**src/rtl/core_lsu_if.sv**
```systemverilog
// Bundles for the load/store unit: core-side request/response and memory-side request/response.
interface core_lsu_if #(
    parameter int unsigned data_width_p = 32,
    parameter int unsigned addr_width_p = 32
);
    logic                    req_valid_i;
    logic                    req_ready_o;
    logic                    req_wen_i;
    logic [1:0]              req_size_i;
    logic                    req_signed_i;
    logic [addr_width_p-1:0] req_addr_i;
    logic [data_width_p-1:0] req_wdata_i;
    logic                    rsp_valid_o;
    logic [data_width_p-1:0] rsp_data_o;
    logic                    rsp_yumi_i;
    logic                    misalign_o;
    logic                    exception_o;

    // master = execute stage, slave = LSU
    modport master (
        output req_valid_i, req_wen_i, req_size_i, req_signed_i, req_addr_i, req_wdata_i, rsp_yumi_i,
        input  req_ready_o, rsp_valid_o, rsp_data_o, misalign_o, exception_o
    );
    modport slave (
        input  req_valid_i, req_wen_i, req_size_i, req_signed_i, req_addr_i, req_wdata_i, rsp_yumi_i,
        output req_ready_o, rsp_valid_o, rsp_data_o, misalign_o, exception_o
    );
endinterface

interface core_lsu_mem_if #(
    parameter int unsigned data_width_p = 32,
    parameter int unsigned addr_width_p = 32
);
    localparam int unsigned nb_lp = data_width_p / 8;

    logic                    mem_valid_o;
    logic                    mem_wen_o;
    logic [addr_width_p-1:0] mem_addr_o;
    logic [nb_lp-1:0]        mem_be_o;
    logic [data_width_p-1:0] mem_wdata_o;
    logic                    mem_yumi_i;
    logic                    mem_rsp_valid_i;
    logic [data_width_p-1:0] mem_rsp_data_i;
    logic                    mem_rsp_yumi_o;

    // master = LSU, slave = data memory
    modport master (
        output mem_valid_o, mem_wen_o, mem_addr_o, mem_be_o, mem_wdata_o, mem_rsp_yumi_o,
        input  mem_yumi_i, mem_rsp_valid_i, mem_rsp_data_i
    );
    modport slave (
        input  mem_valid_o, mem_wen_o, mem_addr_o, mem_be_o, mem_wdata_o, mem_rsp_yumi_o,
        output mem_yumi_i, mem_rsp_valid_i, mem_rsp_data_i
    );
endinterface

```
**src/rtl/core_lsu.sv**
```systemverilog
// Load/store unit: throttled issue, one-entry request register, tag FIFO for in-order responses,
// load alignment/extension, store lane replication and sticky error reporting.
module core_lsu #(
    parameter int unsigned data_width_p      = 32,
    parameter int unsigned addr_width_p      = 32,
    parameter int unsigned max_outstanding_p = 2,
    parameter int unsigned throttle_period_p = 5
) (
    input  logic           clk,
    input  logic           reset,
    core_lsu_if.slave      core,
    core_lsu_mem_if.master mem
);
    localparam int unsigned nb_lp        = data_width_p / 8;
    localparam int unsigned ob_lp        = $clog2(nb_lp);
    localparam int unsigned tc_width_lp  = (throttle_period_p > 1) ? $clog2(throttle_period_p) : 1;
    localparam int unsigned ptr_width_lp = (max_outstanding_p > 1) ? $clog2(max_outstanding_p) : 1;
    localparam int unsigned cnt_width_lp = $clog2(max_outstanding_p + 1);

    typedef struct packed {
        logic             wen;
        logic [1:0]       size;
        logic             sgn;
        logic [ob_lp-1:0] off;
    } tag_t;

    logic [tc_width_lp-1:0]  tc_q;
    logic                    throttle_ok;
    logic                    req_full_q;
    logic                    req_wen_q;
    logic [addr_width_p-1:0] req_addr_q;
    logic [nb_lp-1:0]        req_be_q;
    logic [data_width_p-1:0] req_wdata_q;
    logic [cnt_width_lp-1:0] outstanding_q;
    logic                    exception_q;
    logic                    misalign_q;
    logic                    rsp_valid_q;
    logic [data_width_p-1:0] rsp_data_q;

    logic [ob_lp-1:0]        addr_off;
    logic                    size_ok;
    logic                    align_ok;
    logic                    legal;
    logic                    ready;
    logic                    accept;
    logic                    push;
    logic                    pop;
    logic                    mem_rsp_take;
    logic                    rsp_retire;
    logic [nb_lp-1:0]        be_next;
    logic [data_width_p-1:0] wdata_rep;

    tag_t                    fifo_q [max_outstanding_p];
    logic [ptr_width_lp-1:0] wr_ptr_q;
    logic [ptr_width_lp-1:0] rd_ptr_q;
    logic [cnt_width_lp-1:0] fifo_cnt_q;
    logic                    fifo_empty;
    tag_t                    rd_tag;

    logic [data_width_p-1:0] shifted;
    logic [data_width_p-1:0] ext;
    logic                    ext_sign;
    logic [31:0]             keep_bits;

    function automatic logic [ptr_width_lp-1:0] ptr_inc(input logic [ptr_width_lp-1:0] p);
        return (p == ptr_width_lp'(max_outstanding_p - 1)) ? '0 : p + ptr_width_lp'(1);
    endfunction

    // Throttle counter runs only while the core holds a request.
    assign throttle_ok = (tc_q == tc_width_lp'(throttle_period_p - 1));

    always_ff @(posedge clk or posedge reset) begin
        if (reset)                  tc_q <= '0;
        else if (!core.req_valid_i) tc_q <= '0;
        else if (throttle_ok)       tc_q <= '0;
        else                        tc_q <= tc_q + tc_width_lp'(1);
    end

    // Request legality, byte enables and lane-replicated store data.
    always_comb begin
        addr_off = core.req_addr_i[ob_lp-1:0];
        size_ok  = (32'(core.req_size_i) <= ob_lp);
        align_ok = ((addr_off & ob_lp'((32'd1 << core.req_size_i) - 32'd1)) == '0);
        legal    = size_ok & align_ok;
        be_next  = nb_lp'(((64'd1 << (32'd1 << core.req_size_i)) - 64'd1) << addr_off);
    end

    for (genvar g = 0; g < data_width_p; g++) begin : g_repl
        assign wdata_rep[g] = (core.req_size_i == 2'd0) ? core.req_wdata_i[g % 8]  :
                              (core.req_size_i == 2'd1) ? core.req_wdata_i[g % 16] :
                              (core.req_size_i == 2'd2) ? core.req_wdata_i[g % 32] :
                                                          core.req_wdata_i[g];
    end

    // Reset gating keeps the combinational handshakes low while reset is held.
    assign ready        = throttle_ok & ~req_full_q
                        & (outstanding_q < cnt_width_lp'(max_outstanding_p))
                        & ~exception_q & ~reset;
    assign accept       = core.req_valid_i & ready;
    assign push         = accept & legal;
    assign mem_rsp_take = mem.mem_rsp_valid_i & (~rsp_valid_q | core.rsp_yumi_i) & ~reset;
    assign fifo_empty   = (fifo_cnt_q == '0);
    assign pop          = mem_rsp_take & ~fifo_empty;
    assign rsp_retire   = rsp_valid_q & core.rsp_yumi_i;

    // One-entry request register, freed when memory accepts.
    always_ff @(posedge clk or posedge reset) begin
        if (reset) begin
            req_full_q  <= 1'b0;
            req_wen_q   <= 1'b0;
            req_addr_q  <= '0;
            req_be_q    <= '0;
            req_wdata_q <= '0;
        end else if (push) begin
            req_full_q  <= 1'b1;
            req_wen_q   <= core.req_wen_i;
            req_addr_q  <= {core.req_addr_i[addr_width_p-1:ob_lp], ob_lp'(0)};
            req_be_q    <= be_next;
            req_wdata_q <= wdata_rep;
        end else if (req_full_q && mem.mem_yumi_i) begin
            req_full_q  <= 1'b0;
        end
    end

    // Tag FIFO storage; pointers and count carry the reset state.
    always_ff @(posedge clk) begin
        if (push) fifo_q[wr_ptr_q] <= '{wen: core.req_wen_i, size: core.req_size_i,
                                        sgn: core.req_signed_i, off: addr_off};
    end

    always_ff @(posedge clk or posedge reset) begin
        if (reset) begin
            wr_ptr_q   <= '0;
            rd_ptr_q   <= '0;
            fifo_cnt_q <= '0;
        end else begin
            if (push) wr_ptr_q <= ptr_inc(wr_ptr_q);
            if (pop)  rd_ptr_q <= ptr_inc(rd_ptr_q);
            case ({push, pop})
                2'b10:   fifo_cnt_q <= fifo_cnt_q + cnt_width_lp'(1);
                2'b01:   fifo_cnt_q <= fifo_cnt_q - cnt_width_lp'(1);
                default: fifo_cnt_q <= fifo_cnt_q;
            endcase
        end
    end

    // Outstanding counts from accept until the core retires the response.
    always_ff @(posedge clk or posedge reset) begin
        if (reset) begin
            outstanding_q <= '0;
        end else begin
            case ({push, rsp_retire})
                2'b10:   outstanding_q <= outstanding_q + cnt_width_lp'(1);
                2'b01:   outstanding_q <= outstanding_q - cnt_width_lp'(1);
                default: outstanding_q <= outstanding_q;
            endcase
        end
    end

    // Load alignment and extension from the oldest tag.
    always_comb begin
        rd_tag    = fifo_q[rd_ptr_q];
        shifted   = mem.mem_rsp_data_i >> {rd_tag.off, 3'b000};
        keep_bits = 32'd8 << rd_tag.size;
        case (rd_tag.size)
            2'd0:    ext_sign = rd_tag.sgn & shifted[7];
            2'd1:    ext_sign = rd_tag.sgn & shifted[15];
            2'd2:    ext_sign = rd_tag.sgn & shifted[31];
            default: ext_sign = rd_tag.sgn & shifted[data_width_p-1];
        endcase
    end

    for (genvar g = 0; g < data_width_p; g++) begin : g_ext
        assign ext[g] = (g < keep_bits) ? shifted[g] : ext_sign;
    end

    always_ff @(posedge clk or posedge reset) begin
        if (reset) begin
            rsp_valid_q <= 1'b0;
            rsp_data_q  <= '0;
        end else if (pop) begin
            rsp_valid_q <= 1'b1;
            rsp_data_q  <= rd_tag.wen ? '0 : ext;
        end else if (rsp_retire) begin
            rsp_valid_q <= 1'b0;
        end
    end

    // Misalign pulse and sticky exception (illegal request or unsolicited memory response).
    always_ff @(posedge clk or posedge reset) begin
        if (reset) begin
            misalign_q  <= 1'b0;
            exception_q <= 1'b0;
        end else begin
            misalign_q <= accept & ~legal;
            if ((accept & ~legal) | (mem_rsp_take & fifo_empty)) exception_q <= 1'b1;
        end
    end

    assign core.req_ready_o = ready;
    assign core.rsp_valid_o = rsp_valid_q;
    assign core.rsp_data_o  = rsp_data_q;
    assign core.misalign_o  = misalign_q;
    assign core.exception_o = exception_q;

    assign mem.mem_valid_o    = req_full_q;
    assign mem.mem_wen_o      = req_wen_q;
    assign mem.mem_addr_o     = req_addr_q;
    assign mem.mem_be_o       = req_be_q;
    assign mem.mem_wdata_o    = req_wdata_q;
    assign mem.mem_rsp_yumi_o = mem_rsp_take;
endmodule

```
**src/flat_wrapper.sv**
```systemverilog
// flat-port wrapper written by rule: the top's interface ports become plain ports
module core_lsu_flat 
#(
    parameter int unsigned data_width_p      = 32,
    parameter int unsigned addr_width_p      = 32,
    parameter int unsigned max_outstanding_p = 2,
    parameter int unsigned throttle_period_p = 5
)
  (clk, reset, core_req_valid_i, core_req_wen_i, core_req_size_i, core_req_signed_i, core_req_addr_i, core_req_wdata_i, core_rsp_yumi_i, core_req_ready_o, core_rsp_valid_o, core_rsp_data_o, core_misalign_o, core_exception_o, mem_mem_valid_o, mem_mem_wen_o, mem_mem_addr_o, mem_mem_be_o, mem_mem_wdata_o, mem_mem_rsp_yumi_o, mem_mem_yumi_i, mem_mem_rsp_valid_i, mem_mem_rsp_data_i);
  core_lsu_if #(.data_width_p(data_width_p), .addr_width_p(addr_width_p)) core_i ();
  core_lsu_mem_if #(.data_width_p(data_width_p), .addr_width_p(addr_width_p)) mem_i ();
  input  logic clk;
  input  logic reset;
  input wire logic [$bits(core_i.req_valid_i)-1:0] core_req_valid_i;
  input wire logic [$bits(core_i.req_wen_i)-1:0] core_req_wen_i;
  input wire logic [$bits(core_i.req_size_i)-1:0] core_req_size_i;
  input wire logic [$bits(core_i.req_signed_i)-1:0] core_req_signed_i;
  input wire logic [$bits(core_i.req_addr_i)-1:0] core_req_addr_i;
  input wire logic [$bits(core_i.req_wdata_i)-1:0] core_req_wdata_i;
  input wire logic [$bits(core_i.rsp_yumi_i)-1:0] core_rsp_yumi_i;
  output wire logic [$bits(core_i.req_ready_o)-1:0] core_req_ready_o;
  output wire logic [$bits(core_i.rsp_valid_o)-1:0] core_rsp_valid_o;
  output wire logic [$bits(core_i.rsp_data_o)-1:0] core_rsp_data_o;
  output wire logic [$bits(core_i.misalign_o)-1:0] core_misalign_o;
  output wire logic [$bits(core_i.exception_o)-1:0] core_exception_o;
  output wire logic [$bits(mem_i.mem_valid_o)-1:0] mem_mem_valid_o;
  output wire logic [$bits(mem_i.mem_wen_o)-1:0] mem_mem_wen_o;
  output wire logic [$bits(mem_i.mem_addr_o)-1:0] mem_mem_addr_o;
  output wire logic [$bits(mem_i.mem_be_o)-1:0] mem_mem_be_o;
  output wire logic [$bits(mem_i.mem_wdata_o)-1:0] mem_mem_wdata_o;
  output wire logic [$bits(mem_i.mem_rsp_yumi_o)-1:0] mem_mem_rsp_yumi_o;
  input wire logic [$bits(mem_i.mem_yumi_i)-1:0] mem_mem_yumi_i;
  input wire logic [$bits(mem_i.mem_rsp_valid_i)-1:0] mem_mem_rsp_valid_i;
  input wire logic [$bits(mem_i.mem_rsp_data_i)-1:0] mem_mem_rsp_data_i;
  assign core_i.req_valid_i = core_req_valid_i;
  assign core_i.req_wen_i = core_req_wen_i;
  assign core_i.req_size_i = core_req_size_i;
  assign core_i.req_signed_i = core_req_signed_i;
  assign core_i.req_addr_i = core_req_addr_i;
  assign core_i.req_wdata_i = core_req_wdata_i;
  assign core_i.rsp_yumi_i = core_rsp_yumi_i;
  assign core_req_ready_o = core_i.req_ready_o;
  assign core_rsp_valid_o = core_i.rsp_valid_o;
  assign core_rsp_data_o = core_i.rsp_data_o;
  assign core_misalign_o = core_i.misalign_o;
  assign core_exception_o = core_i.exception_o;
  assign mem_mem_valid_o = mem_i.mem_valid_o;
  assign mem_mem_wen_o = mem_i.mem_wen_o;
  assign mem_mem_addr_o = mem_i.mem_addr_o;
  assign mem_mem_be_o = mem_i.mem_be_o;
  assign mem_mem_wdata_o = mem_i.mem_wdata_o;
  assign mem_mem_rsp_yumi_o = mem_i.mem_rsp_yumi_o;
  assign mem_i.mem_yumi_i = mem_mem_yumi_i;
  assign mem_i.mem_rsp_valid_i = mem_mem_rsp_valid_i;
  assign mem_i.mem_rsp_data_i = mem_mem_rsp_data_i;
  core_lsu #(.data_width_p(data_width_p), .addr_width_p(addr_width_p), .max_outstanding_p(max_outstanding_p), .throttle_period_p(throttle_period_p)) u_core (.clk(clk), .reset(reset), .core(core_i), .mem(mem_i));
endmodule
```
**config.mk**
```make
export PLATFORM = asap7
export DESIGN_NAME = core_lsu_flat
export DESIGN_NICKNAME = d
export VERILOG_FILES = /design/src/rtl/core_lsu_if.sv /design/src/rtl/core_lsu.sv /design/src/flat_wrapper.sv
export SDC_FILE = /design/constraint.sdc
export NUM_CORES = 1
export LEC_CHECK = 0
export BUFFER_PORTS_ARGS = -buffer_cell BUFx2_ASAP7_75t_R
export CORE_MARGIN = 1
export CORE_UTILIZATION = 55
export CORNER = BC
export CTS_CLUSTER_DIAMETER = 15
export CTS_CLUSTER_SIZE = 16
export DETAILED_ROUTE_END_ITERATION = 6
export PLACE_DENSITY = 0.94
export SETUP_SLACK_MARGIN = 2.0
export SYNTH_ARGS = -nofsm -noshare
export SYNTH_HDL_FRONTEND = slang
export SYNTH_SLANG_ARGS = --single-unit
```
**constraint.sdc**
```tcl
# times in ps, capacitances in fF
create_clock -name clk -period 560 [get_ports clk]
set_input_delay 0 -clock clk [delete_from_list [all_inputs] [get_ports clk]]
set_output_delay 0 -clock clk [all_outputs]
set_load 2 [all_outputs]
```
==> results of run 1 <==
==> cell usage after synthesis <==
library cell and number:
OR3x1 11, AO221x2 10, INVx1 128, OA211x2 30, AND3x1 8, BUFx3 3
AND4x1 4, OR2x2 43, BUFx2 32, OR4x1 1, TIELOx1 1, AO21x1 42
XOR2x2 2, AO32x1 4, TIEHIx1 1, DFFASRHQNx1 112, NOR2x1 7, BUFx6f 4
OAI21x1 5, INVx2 1, NAND2x1 49, XNOR2x2 8, AOI21x1 18, NOR3x1 1
AND2x4 1, OR5x1 1, DFFHQNx1 12, AND2x2 49, AO221x1 17, OA21x2 71
AO22x1 9
==> final cells by class <==
cell class	instances	area [um^2]	area share [%]
clock buffer	21	4.13	2.83
multi-input combinational	391	40.1	27.5
clock inverter	11	1.01	0.690
tap	96	2.80	1.92
sequential	124	46.0	31.5
tie	114	4.99	3.42
timing repair buffer	563	41.1	28.2
inverter	129	5.67	3.89
==> registers in the layout, indices dropped and copies added, names as in the netlist, 2 cells and up <==
| register | cells |
|---|---|
| u_core.outstanding_q | 2 |
| u_core.core.rsp_data_o | 32 |
| u_core.fifo_q | 12 |
| u_core.mem.mem_be_o | 4 |
| u_core.mem.mem_addr_o | 30 |
| u_core.mem.mem_wdata_o | 32 |
| u_core.fifo_cnt_q | 2 |
| u_core.tc_q | 3 |
==> worst min-delay path by stage <==
stage / slack (ps) / endpoint / start / cells after the start
after floorplan: -4 / u_core.core.rsp_valid_o$_DFFE_PP0P_ / core_rsp_yumi_i / 1
after global placement: 9 / u_core.mem.mem_valid_o$_DFFE_PP0P_ / mem_mem_yumi_i / 2
after detailed placement: 8 / u_core.mem.mem_valid_o$_DFFE_PP0P_ / mem_mem_yumi_i / 2
after CTS: -36 / u_core.mem.mem_addr_o[8]$_DFFE_PP0P_ / core_req_addr_i[8] / 3
after global routing: -1 / u_core.core.rsp_data_o[23]$_DFFE_PP0P_ / mem_mem_rsp_data_i[23] / 5
final: 0.7 / u_core.core.rsp_data_o[1]$_DFFE_PP0P_ / mem_mem_rsp_data_i[9] / 5
==> logic make-up after synthesis <==
family / share of synthesized area, %
AOI/OAI and AO/OA: 24.1
xor gates and xnor gates: 1.69
buffers and inverters: 9.31
other: 0.0922
and+or+nand+nor: 16.4
DFF: 48.4
==> worst register-to-register path, stage delays in order (launching register included) <==
cell         delay, ps
DFFASRHQNx1         52
NOR2x1              14
OR4x1               92
AOI21x1             82
AND3x1              28
OA21x2              31
AO221x2             30
BUFx2               14
==> timing repair <==
action                                 in CTS  in global routing
hold buffers                              224                126
setup buffers                               0                  0
endpoints found under the hold margin     138                 63
gates resized for setup                     0                  0
==> power by group through the flow <==
stage / Sequential (mW) / Combinational [mW] / Clock (mW)
after floorplan: 0.320 / 0.169 / 0
after global placement: 0.327 / 0.217 / 0
after detailed placement: 0.329 / 0.220 / 0
after CTS: 0.323 / 0.254 / 0.370
after global routing: 0.328 / 0.298 / 0.386
final: 0.327 / 0.291 / 0.378
==> placed cells by master (no fill, tap or decap), types with 2 or more instances in the layout <==
master | netlist | routed
XNOR2x2 | 8 | 8
AO221x2 | 10 | 10
AO22x1 | 9 | 9
BUFx3 | 3 | 3
DFFASRHQNx1 | 112 | 112
INVx3 | 0 | 3
OAI21x1 | 5 | 5
TIELOx1 | 1 | 2
AOI21x1 | 18 | 18
INVx1 | 128 | 127
INVx5 | 0 | 6
INVx4 | 0 | 2
AO21x1 | 42 | 42
AND2x2 | 49 | 49
DFFHQNx1 | 12 | 12
OA211x2 | 30 | 30
AND4x1 | 4 | 4
INVx2 | 1 | 2
AND3x1 | 8 | 8
OR2x2 | 43 | 43
NAND2x1 | 49 | 49
OA21x2 | 71 | 71
XOR2x2 | 2 | 2
OR3x1 | 11 | 11
BUFx8 | 0 | 3
NOR2x1 | 7 | 7
AO221x1 | 17 | 17
AO32x1 | 4 | 4
BUFx2 | 32 | 560
BUFx10 | 0 | 16
TIEHIx1 | 1 | 112
==> routing by layer <==
layer  wire, um  vias up  track usage, %
M3         1920     1574            36.4
M6            0        0               0
M5          284        0            6.47
M2          850     5188            29.6
M7            0        -               0
M1            -     3431               -
M4          695      276            7.14
==> flow_summary.toml, run 1 <==
[run_status]
status = "complete, no violations"

[final_layout]
area_growth_pct = 53.6
layout.nets = 1446
fin_util_pct = 86.1
antenna_cells = 0
layout.cells.non_filler = 1449
final_area_um2 = 146
drive_gt1_share_pct = 60.0
fillers = 452

[pwr]
seq_power_share_pct = 32.8
clkPwrFrac_pct = 38.0
power.density_nw_per_um2 = 6840
leakagePower_nw = 88.4
switching_power_uw = 333
switching_share_pct = 33.4
pwr-share-comb_pct = 29.2
p_int_uw = 664
ir_drop_mv = 3.28
power.total_uw = 996

[routing]
wl_per_cell_um = 2.59
drc = 0
antenna_left = 0
drt-total-wl_um = 3750
dr.pass1.iters = 4
first_iter_violations = 446
vias_per_cell = 7.22
vias = 10500

[timing]
layout_setup_ws_ps = 200
max-slew-margin-rel_pct = 26.3
fin_setup_tns_ps = 0
worst_pin_slew_ps = 236
setup_viol = 0
finalCritPeriodShare_pct = 64.3
finalHoldViolCount = 0
rsz0062_at_grt = "no"
clock.fmax_ghz = 2.78
whs_ps = 0.745
final.setup_skew_ps = 5.52
fin_crit_ps = 360
slew_viol_final = 0

[clock_tree]
cts_tree = "done"
clock-sinks = 124
root_buffer = "BUFx4"
cts_made_buffers = 17
h-tree-depth = 4
cts_max_path_buffers = 2
clkLatencyLatePin_ps = 63
clkTransAtPathRegs_ps = 11

[placed_design]
gp_congestion = 0.600
place_area_um2 = 115
port_buffers = 210
dp_slack_ps = 241
placed_cells = 1067
dp_hpwl_um = 1690

[worst_setup_path]
critical-path-max-stage-delay_ps = 92
startpoint_type = "flop"
cp_data_arrival_time_ps = 405
crit_end = "u_core.core.rsp_data_o[31]$_DFFE_PP0P_"
r2r_cells = 7
crit_start = "u_core.core.rsp_valid_o$_DFFE_PP0P_"
crit_type = "reg2reg"
reg2reg_to = "u_core.core.rsp_data_o[31]$_DFFE_PP0P_"
required_ps = 606
rrSetupSlack_ps = 200
cp_num_buf_inv = 1
crit_slowest_cell = "OR4x1"
cp.depth = 7
critical_path.top_delay_family = "simple AND/OR/NAND/NOR gates"
critPathMaxFanout = 38
end_kind = "flop"
cp_cell_sequence = "NOR2x1 > OR4x1 > AOI21x1 > AND3x1 > OA21x2 > AO221x2 > BUFx2"
r2r_start = "u_core.core.rsp_valid_o$_DFFE_PP0P_"

[synth]
synth_top_area_share_pct = 44.8
synthDistinctLibCells = 31
syn_area_um2 = 94.9
synthTopCellsByArea = "DFFASRHQNx1, OA21x2, INVx1, AND2x2, NAND2x1"
synth_top_area_cell = "DFFASRHQNx1"
seq_area_frac_synth_pct = 48.4
synth-seq-cells = 124
yosys_warnings = 1
synth.avg_cell_area_um2 = 0.138
syn_inst = 685

[die]
io_pins = 213
die_h_um = 15.1
die_x_um = 15.1
die_area_um2 = 229
core_area_um2 = 169
initial_utilization_pct = 56.0
core.rowCount = 48

[job]
maxCapViolCount = 0

[global_routing]
grt_pass1_vias = 8774
grt_pass1_wl_um = 4630
grt.total_usage_pct = 16.4
grt_overflow_total = 0
grt_max_degree = 72

[worst_hold_path]
min_path_type = "in2reg"
Note: power is estimated with default switching activity, not from simulation.
==> run 2: changes to the inputs <==
- ABC_AREA: default -> 1
- CORE_UTILIZATION: 55 -> 54
- PLACE_DENSITY: 0.94 -> 0.92
- clock period: 560 -> 340 ps (I/O delays scaled with it)
==> flow_summary.toml, run 2 <==
[worst_hold_path]
min_path_type = "in2reg"

[routing]
antenna_left = 0
vias = 11000
top_layer = "M7"
dr.pass1.iters = 4
m2Wirelength_um = 874
wl_per_cell_um = 2.50
wl_m3_um = 1920
drc = 0
vias_per_cell = 7.17
drt-total-wl_um = 3820
first_iter_violations = 291
dr_wl_m4_um = 627

[timing]
fin_setup_tns_ps = 0
finalCritPeriodShare_pct = 91.4
fin_crit_ps = 311
clock.fmax_ghz = 3.22
slew_viol_final = 0
max-slew-margin-rel_pct = 46.9
worst_pin_slew_ps = 170
finalHoldViolCount = 0
setup_viol = 0
rsz0062_at_grt = "no"
final.setup_skew_ps = 8.11

[placed_design]
dp_hpwl_um = 1700
place_area_um2 = 120
gp_congestion = 0.603
port_buffers = 210

[clock_tree]
clkTransAtPathRegs_ps = 13
cts_made_buffers = 17
clkLatencyLatePin_ps = 66
h-tree-depth = 4
cts_tree = "done"
root_buffer = "BUFx4"
cts_setup_buffers = 0
cts_max_path_buffers = 2
clock-sinks = 124

[worst_setup_path]
crit_type = "reg2reg"
required_ps = 386
end_kind = "flop"
critical-path-max-stage-delay_ps = 77
critical_path.top_delay_family = "buffers and inverters"
cp_num_buf_inv = 5
startpoint_type = "flop"
cp_cell_sequence = "INVx3 > NAND2x1 > NAND2x1 > INVx1 > BUFx3 > AO21x1 > AO21x1 > BUFx2 > AO22x1 > BUFx2"
cp_data_arrival_time_ps = 357
critPathMaxFanout = 19
crit_slowest_cell = "DFFASRHQNx1"

[final_layout]
final_cell_mix = "BUFx2, INVx1, AO21x1"
antenna_cells = 0
layout.nets = 1522
final_area_um2 = 152
area_growth_pct = 52.0
fillers = 576
mostFrequentLayoutCell = "BUFx2"
drive_gt1_share_pct = 47.7

[synth]
synthDistinctLibCells = 32
synth.avg_cell_area_um2 = 0.131
yosys_most_used_dff = "DFFASRHQNx1"
synth_top_area_share_pct = 42.6
yosys_warnings = 1
seq_area_frac_synth_pct = 46.1
netlist_top_cells_count = "INVx1, AO21x1, DFFASRHQNx1"
synth-seq-cells = 124
post-synth-top-count-cell = "INVx1"
async_reset_ff_share_pct = 90.3
synth_top_area_cell = "DFFASRHQNx1"
syn_inst = 760
syn_area_um2 = 99.7
synthTopCellsByArea = "DFFASRHQNx1, AO21x1, AND3x1, INVx1, NAND2x1"

[die]
core.rowCount = 50
core_area_um2 = 183
die_area_um2 = 243
io_pins = 213
die_x_um = 15.6
die_h_um = 15.6
initial_utilization_pct = 54.5

[pwr]
switching_share_pct = 40.8
seq_power_share_pct = 23.9
leakagePower_nw = 85.2
pwr-share-comb_pct = 39.9
power.total_mw = 1.71
ir_drop_mv = 4.78
switching_power_uw = 696
clkPwrFrac_pct = 36.2
power.density_nw_per_um2 = 11300
p_int_mw = 1.01

[global_routing]
grt.total_usage_pct = 16.0
grt_max_degree = 78
grt_pass1_wl_um = 4900
grt_pass1_vias = 9380
grt_overflow_total = 0

[run_status]
status = "complete, no violations"

[job]
maxCapViolCount = 0
==> run 2: changes by cell type in the layout (fill, tap and decap cells not counted), sizes merged, moves of 9 or more <==
cell and delta:
AND3 +67, AO221 -20, OR3 -11, AOI21 +20, NOR2 +25, AO21 +86, BUF +9, OA211 -30
OR2 -38, AND2 -18, OAI21 +25, OA21 -52
==> run 2: final cells by class <==
class / count / area (um^2) / share of cell area [%]
Clock buffer: 19 / 3.67 / 2.42
Tie cell: 114 / 4.99 / 3.29
Sequential cell: 124 / 46.0 / 30.3
Timing Repair Buffer: 574 / 42.2 / 27.8
Clock inverter: 13 / 2.10 / 1.39
Multi-Input combinational cell: 448 / 43.6 / 28.8
Inverter: 137 / 6.11 / 4.03
Tap cell: 100 / 2.92 / 1.92
==> run 2: final timing paths <==
kind                                                       start                                     to  slack (ps)  cells after the start
worst max-delay path                 u_core.rd_ptr_q$_DFFE_PP0P_  u_core.core.rsp_data_o[6]$_DFFE_PP0P_          29                     10
worst min-delay path                              core_req_wen_i          u_core.fifo_q[1][5]$_DFFE_PP_         0.5                      6
worst max register to register       u_core.rd_ptr_q$_DFFE_PP0P_  u_core.core.rsp_data_o[6]$_DFFE_PP0P_          29                     10
worst min register to register  u_core.fifo_cnt_q[1]$_DFFE_PP0P_       u_core.fifo_cnt_q[1]$_DFFE_PP0P_          45                      1
max in group asynchronous                                  reset  u_core.mem.mem_addr_o[14]$_DFFE_PP0P_         283                      7
min in group asynchronous                                  reset  u_core.mem.mem_addr_o[11]$_DFFE_PP0P_           6                      7
==> run 2: cell families (layout without fill, tap and decap cells) <==
kind of cell | after synthesis | after routing | share of synthesized area [%]
simple gates | 201 | 201 | 18.0
xor+xnor | 9 | 9 | 1.45
buf+inv | 186 | 743 | 10.1
other cells | 2 | 114 | 0.0878
flops | 124 | 124 | 46.1
compound gates | 238 | 238 | 24.2
==> run 2: power by group through the flow <==
stage	clock [mW]	sequential, mW	combinational (mW)
floorplan	0	0.404	0.498
global placement	0	0.415	0.549
detailed placement	0	0.415	0.556
CTS	0.599	0.407	0.612
global route	0.628	0.410	0.697
finish	0.618	0.409	0.681
==> run 2: metrics by stage <==
step / hold WS, ps / setup WS (ps) / std cells / util, %
4_1_cts: -30.6 / 49.8 / 1420 / 78.5
3_5_place_dp: 8.02 / 66.3 / 1149 / 65.8
5_1_grt: -0.237 / 25.3 / 1529 / 82.8
3_3_place_gp: 7.58 / 71.8 / 1149 / 65.8
2_1_floorplan: -4.34 / 28.4 / 872 / -
6_report: 0.521 / 29.3 / 1529 / 82.8
==> run 2: what timing repair did <==
action	4_1_cts	5_1_grt
endpoints found under the hold margin	231	54
hold buffers	239	109
resized for setup	0	0
==> run 2: routing by layer <==
layer  vias up  track usage (%)
M1        3651                -
M2        5431             29.7
M3        1532             35.0
M4         336             6.75
M5           8             7.01
M6           2                0
M7           -                0
==> run 2: worst min-delay path, delay by kind of cell <==
family,cells,cell delay (ps)
buffers and inverters,5,62
AO/OA/AOI/OAI,1,16
==> run 3: changes to the inputs <==
- BUFFER_PORTS_ARGS: -buffer_cell BUFx2_ASAP7_75t_R -> -buffer_cell BUFx3_ASAP7_75t_R
- SETUP_SLACK_MARGIN: 2.0 -> 15.0
==> flow_summary.toml, run 3 (synthesis results as in run 2) <==
[final_layout]
layout.nets = 1542
drive_gt1_share_pct = 48.4
area_growth_pct = 56.5
final_cell_mix = "BUFx2, BUFx3, INVx1"
mostFrequentLayoutCell = "BUFx2"
antenna_cells = 0
fin_util_pct = 85.2

[routing]
drc = 0
vias = 11100
dr.pass1.iters = 5
wl_m3_um = 2120
dr_wl_m4_um = 631
first_iter_violations = 379
drt-total-wl_um = 4030
antenna_left = 0
m2Wirelength_um = 894
vias_per_cell = 7.17
wl_per_cell_um = 2.60

[timing]
slew_viol_final = 0
setup_viol = 0
finalHoldViolCount = 0
final.setup_skew_ps = 4.25
whs_ps = 0.558
clock.fmax_ghz = 3.18
worst_pin_slew_ps = 211
fin_setup_tns_ps = 0
rsz0062_at_grt = "no"
fin_crit_ps = 314
finalCritPeriodShare_pct = 92.4
max-slew-margin-rel_pct = 34.1
layout_setup_ws_ps = 26.0

[global_routing]
grt_max_degree = 78
grt.total_usage_pct = 16.0
grt_pass1_wl_um = 4860
grt_overflow_total = 0
grt_pass1_vias = 9166

[pwr]
power.total_mw = 1.73
leakagePower_nw = 91.9
ir_drop_mv = 6.67
power.density_nw_per_um2 = 11100

[worst_setup_path]
cp_num_buf_inv = 5
crit_slowest_cell = "DFFASRHQNx1"
required_ps = 388
critical-path-max-stage-delay_ps = 75
rrSetupSlack_ps = 26
r2r_start = "u_core.rd_ptr_q$_DFFE_PP0P_"
r2r_cells = 13
crit_type = "reg2reg"
cp_cell_sequence = "INVx3 > NAND2x1 > NAND2x1 > BUFx3 > NAND2x1 > AOI21x1 > OAI21x1 > AOI21x1 > BUFx3 > AOI21x1 > BUFx2 > OAI21x1 > BUFx2"
critPathMaxFanout = 21
cp_data_arrival_time_ps = 362
startpoint_type = "flop"
end_kind = "flop"
critical_path.top_delay_family = "buffers and inverters"
reg2reg_to = "u_core.core.rsp_data_o[12]$_DFFE_PP0P_"

[die]
die_h_um = 15.6
core_area_um2 = 183
initial_utilization_pct = 54.5
die_x_um = 15.6
io_pins = 213
core.rowCount = 50
die_area_um2 = 243

[clock_tree]
cts_max_path_buffers = 2
h-tree-depth = 4
cts_tree = "done"
root_buffer = "BUFx4"
clkTransAtPathRegs_ps = 13
ctsResizeCount = 0
cts_made_buffers = 17
clkLatencyLatePin_ps = 63
clock-sinks = 124

[job]
maxCapViolCount = 0

[placed_design]
dp_slack_ps = 65.8
port_buffers = 210
dp_hpwl_um = 1710
gp_congestion = 0.599

[worst_hold_path]
min_path_type = "in2reg"
min_path_cells = 8
holdPathEnd = "u_core.core.rsp_data_o[15]$_DFFE_PP0P_"
hp-start = "mem_mem_rsp_data_i[23]"

[run_status]
status = "complete, no violations"
run 3: cell count changes in the layout (fill, tap and decap cells not counted):
| cell | change |
|---|---|
| BUFx12 | -1 |
| BUFx2 | -191 |
| BUFx3 | +211 |
| BUFx6f | -1 |
| CKINVDCx5p33 | -1 |
| CKINVDCx6p67 | +1 |
| INVx3 | -1 |
| INVx5 | +3 |
run 3: repair_timing:
item / in CTS / in global routing
setup buffers: 0 / 0
hold buffers: 240 / 128
hold endpoints to repair: 231 / 61
run 3: worst register-to-register path: cells and delay by family, from the launching register on:
family | cells | stage delay [ps]
buf+inv | 5 | 116
compound gates | 5 | 61
simple gates | 3 | 49
flops | 1 | 75
run 3: how the worst max path moves through the flow:
stage,start,to,cells past startpoint
after floorplan,reset,u_core.fifo_q[0][1]$_DFFE_PP_,9
after global placement,u_core.rd_ptr_q$_DFFE_PP0P_,u_core.core.rsp_data_o[24]$_DFFE_PP0P_,11
after detailed placement,u_core.rd_ptr_q$_DFFE_PP0P_,u_core.core.rsp_data_o[20]$_DFFE_PP0P_,11
after CTS,u_core.rd_ptr_q$_DFFE_PP0P_,u_core.core.rsp_data_o[12]$_DFFE_PP0P_,13
after global routing,u_core.rd_ptr_q$_DFFE_PP0P_,u_core.core.rsp_data_o[12]$_DFFE_PP0P_,13
final,u_core.rd_ptr_q$_DFFE_PP0P_,u_core.core.rsp_data_o[12]$_DFFE_PP0P_,13
run 3: per-stage QoR:
step	cell area (um^2)	std cells
after floorplan	105	872
final	156	1549
after detailed placement	123	1149
after global placement	123	1149
after global routing	156	1549
after CTS	147	1421
run 3: layout make-up:
cell class              instances  area (um^2)
repair buffers                594         46.7
flip-flops and latches        124         46.0
multi-input cells             448         43.6
fillers                       545         27.0
inverters                     137         6.11
tie cells                     114         4.99
clock buffers                  17         3.37
well taps                     100         2.92
clock inverters                15         2.36
run 3: layer usage:
layer | up-vias | part of all wire [%] | track usage [%]
M1 | 3691 | - | -
M2 | 5544 | 22 | 29.2
M3 | 1510 | 53 | 34.8
M4 | 365 | 16 | 6.89
M5 | 4 | 9.5 | 7.38
M6 | 0 | 0 | 0
M7 | - | 0 | 0
run 3: where the power goes:
part           internal, mW  switching (mW)
sequential            0.381          0.0281
clock                 0.312           0.296
combinational         0.320           0.390
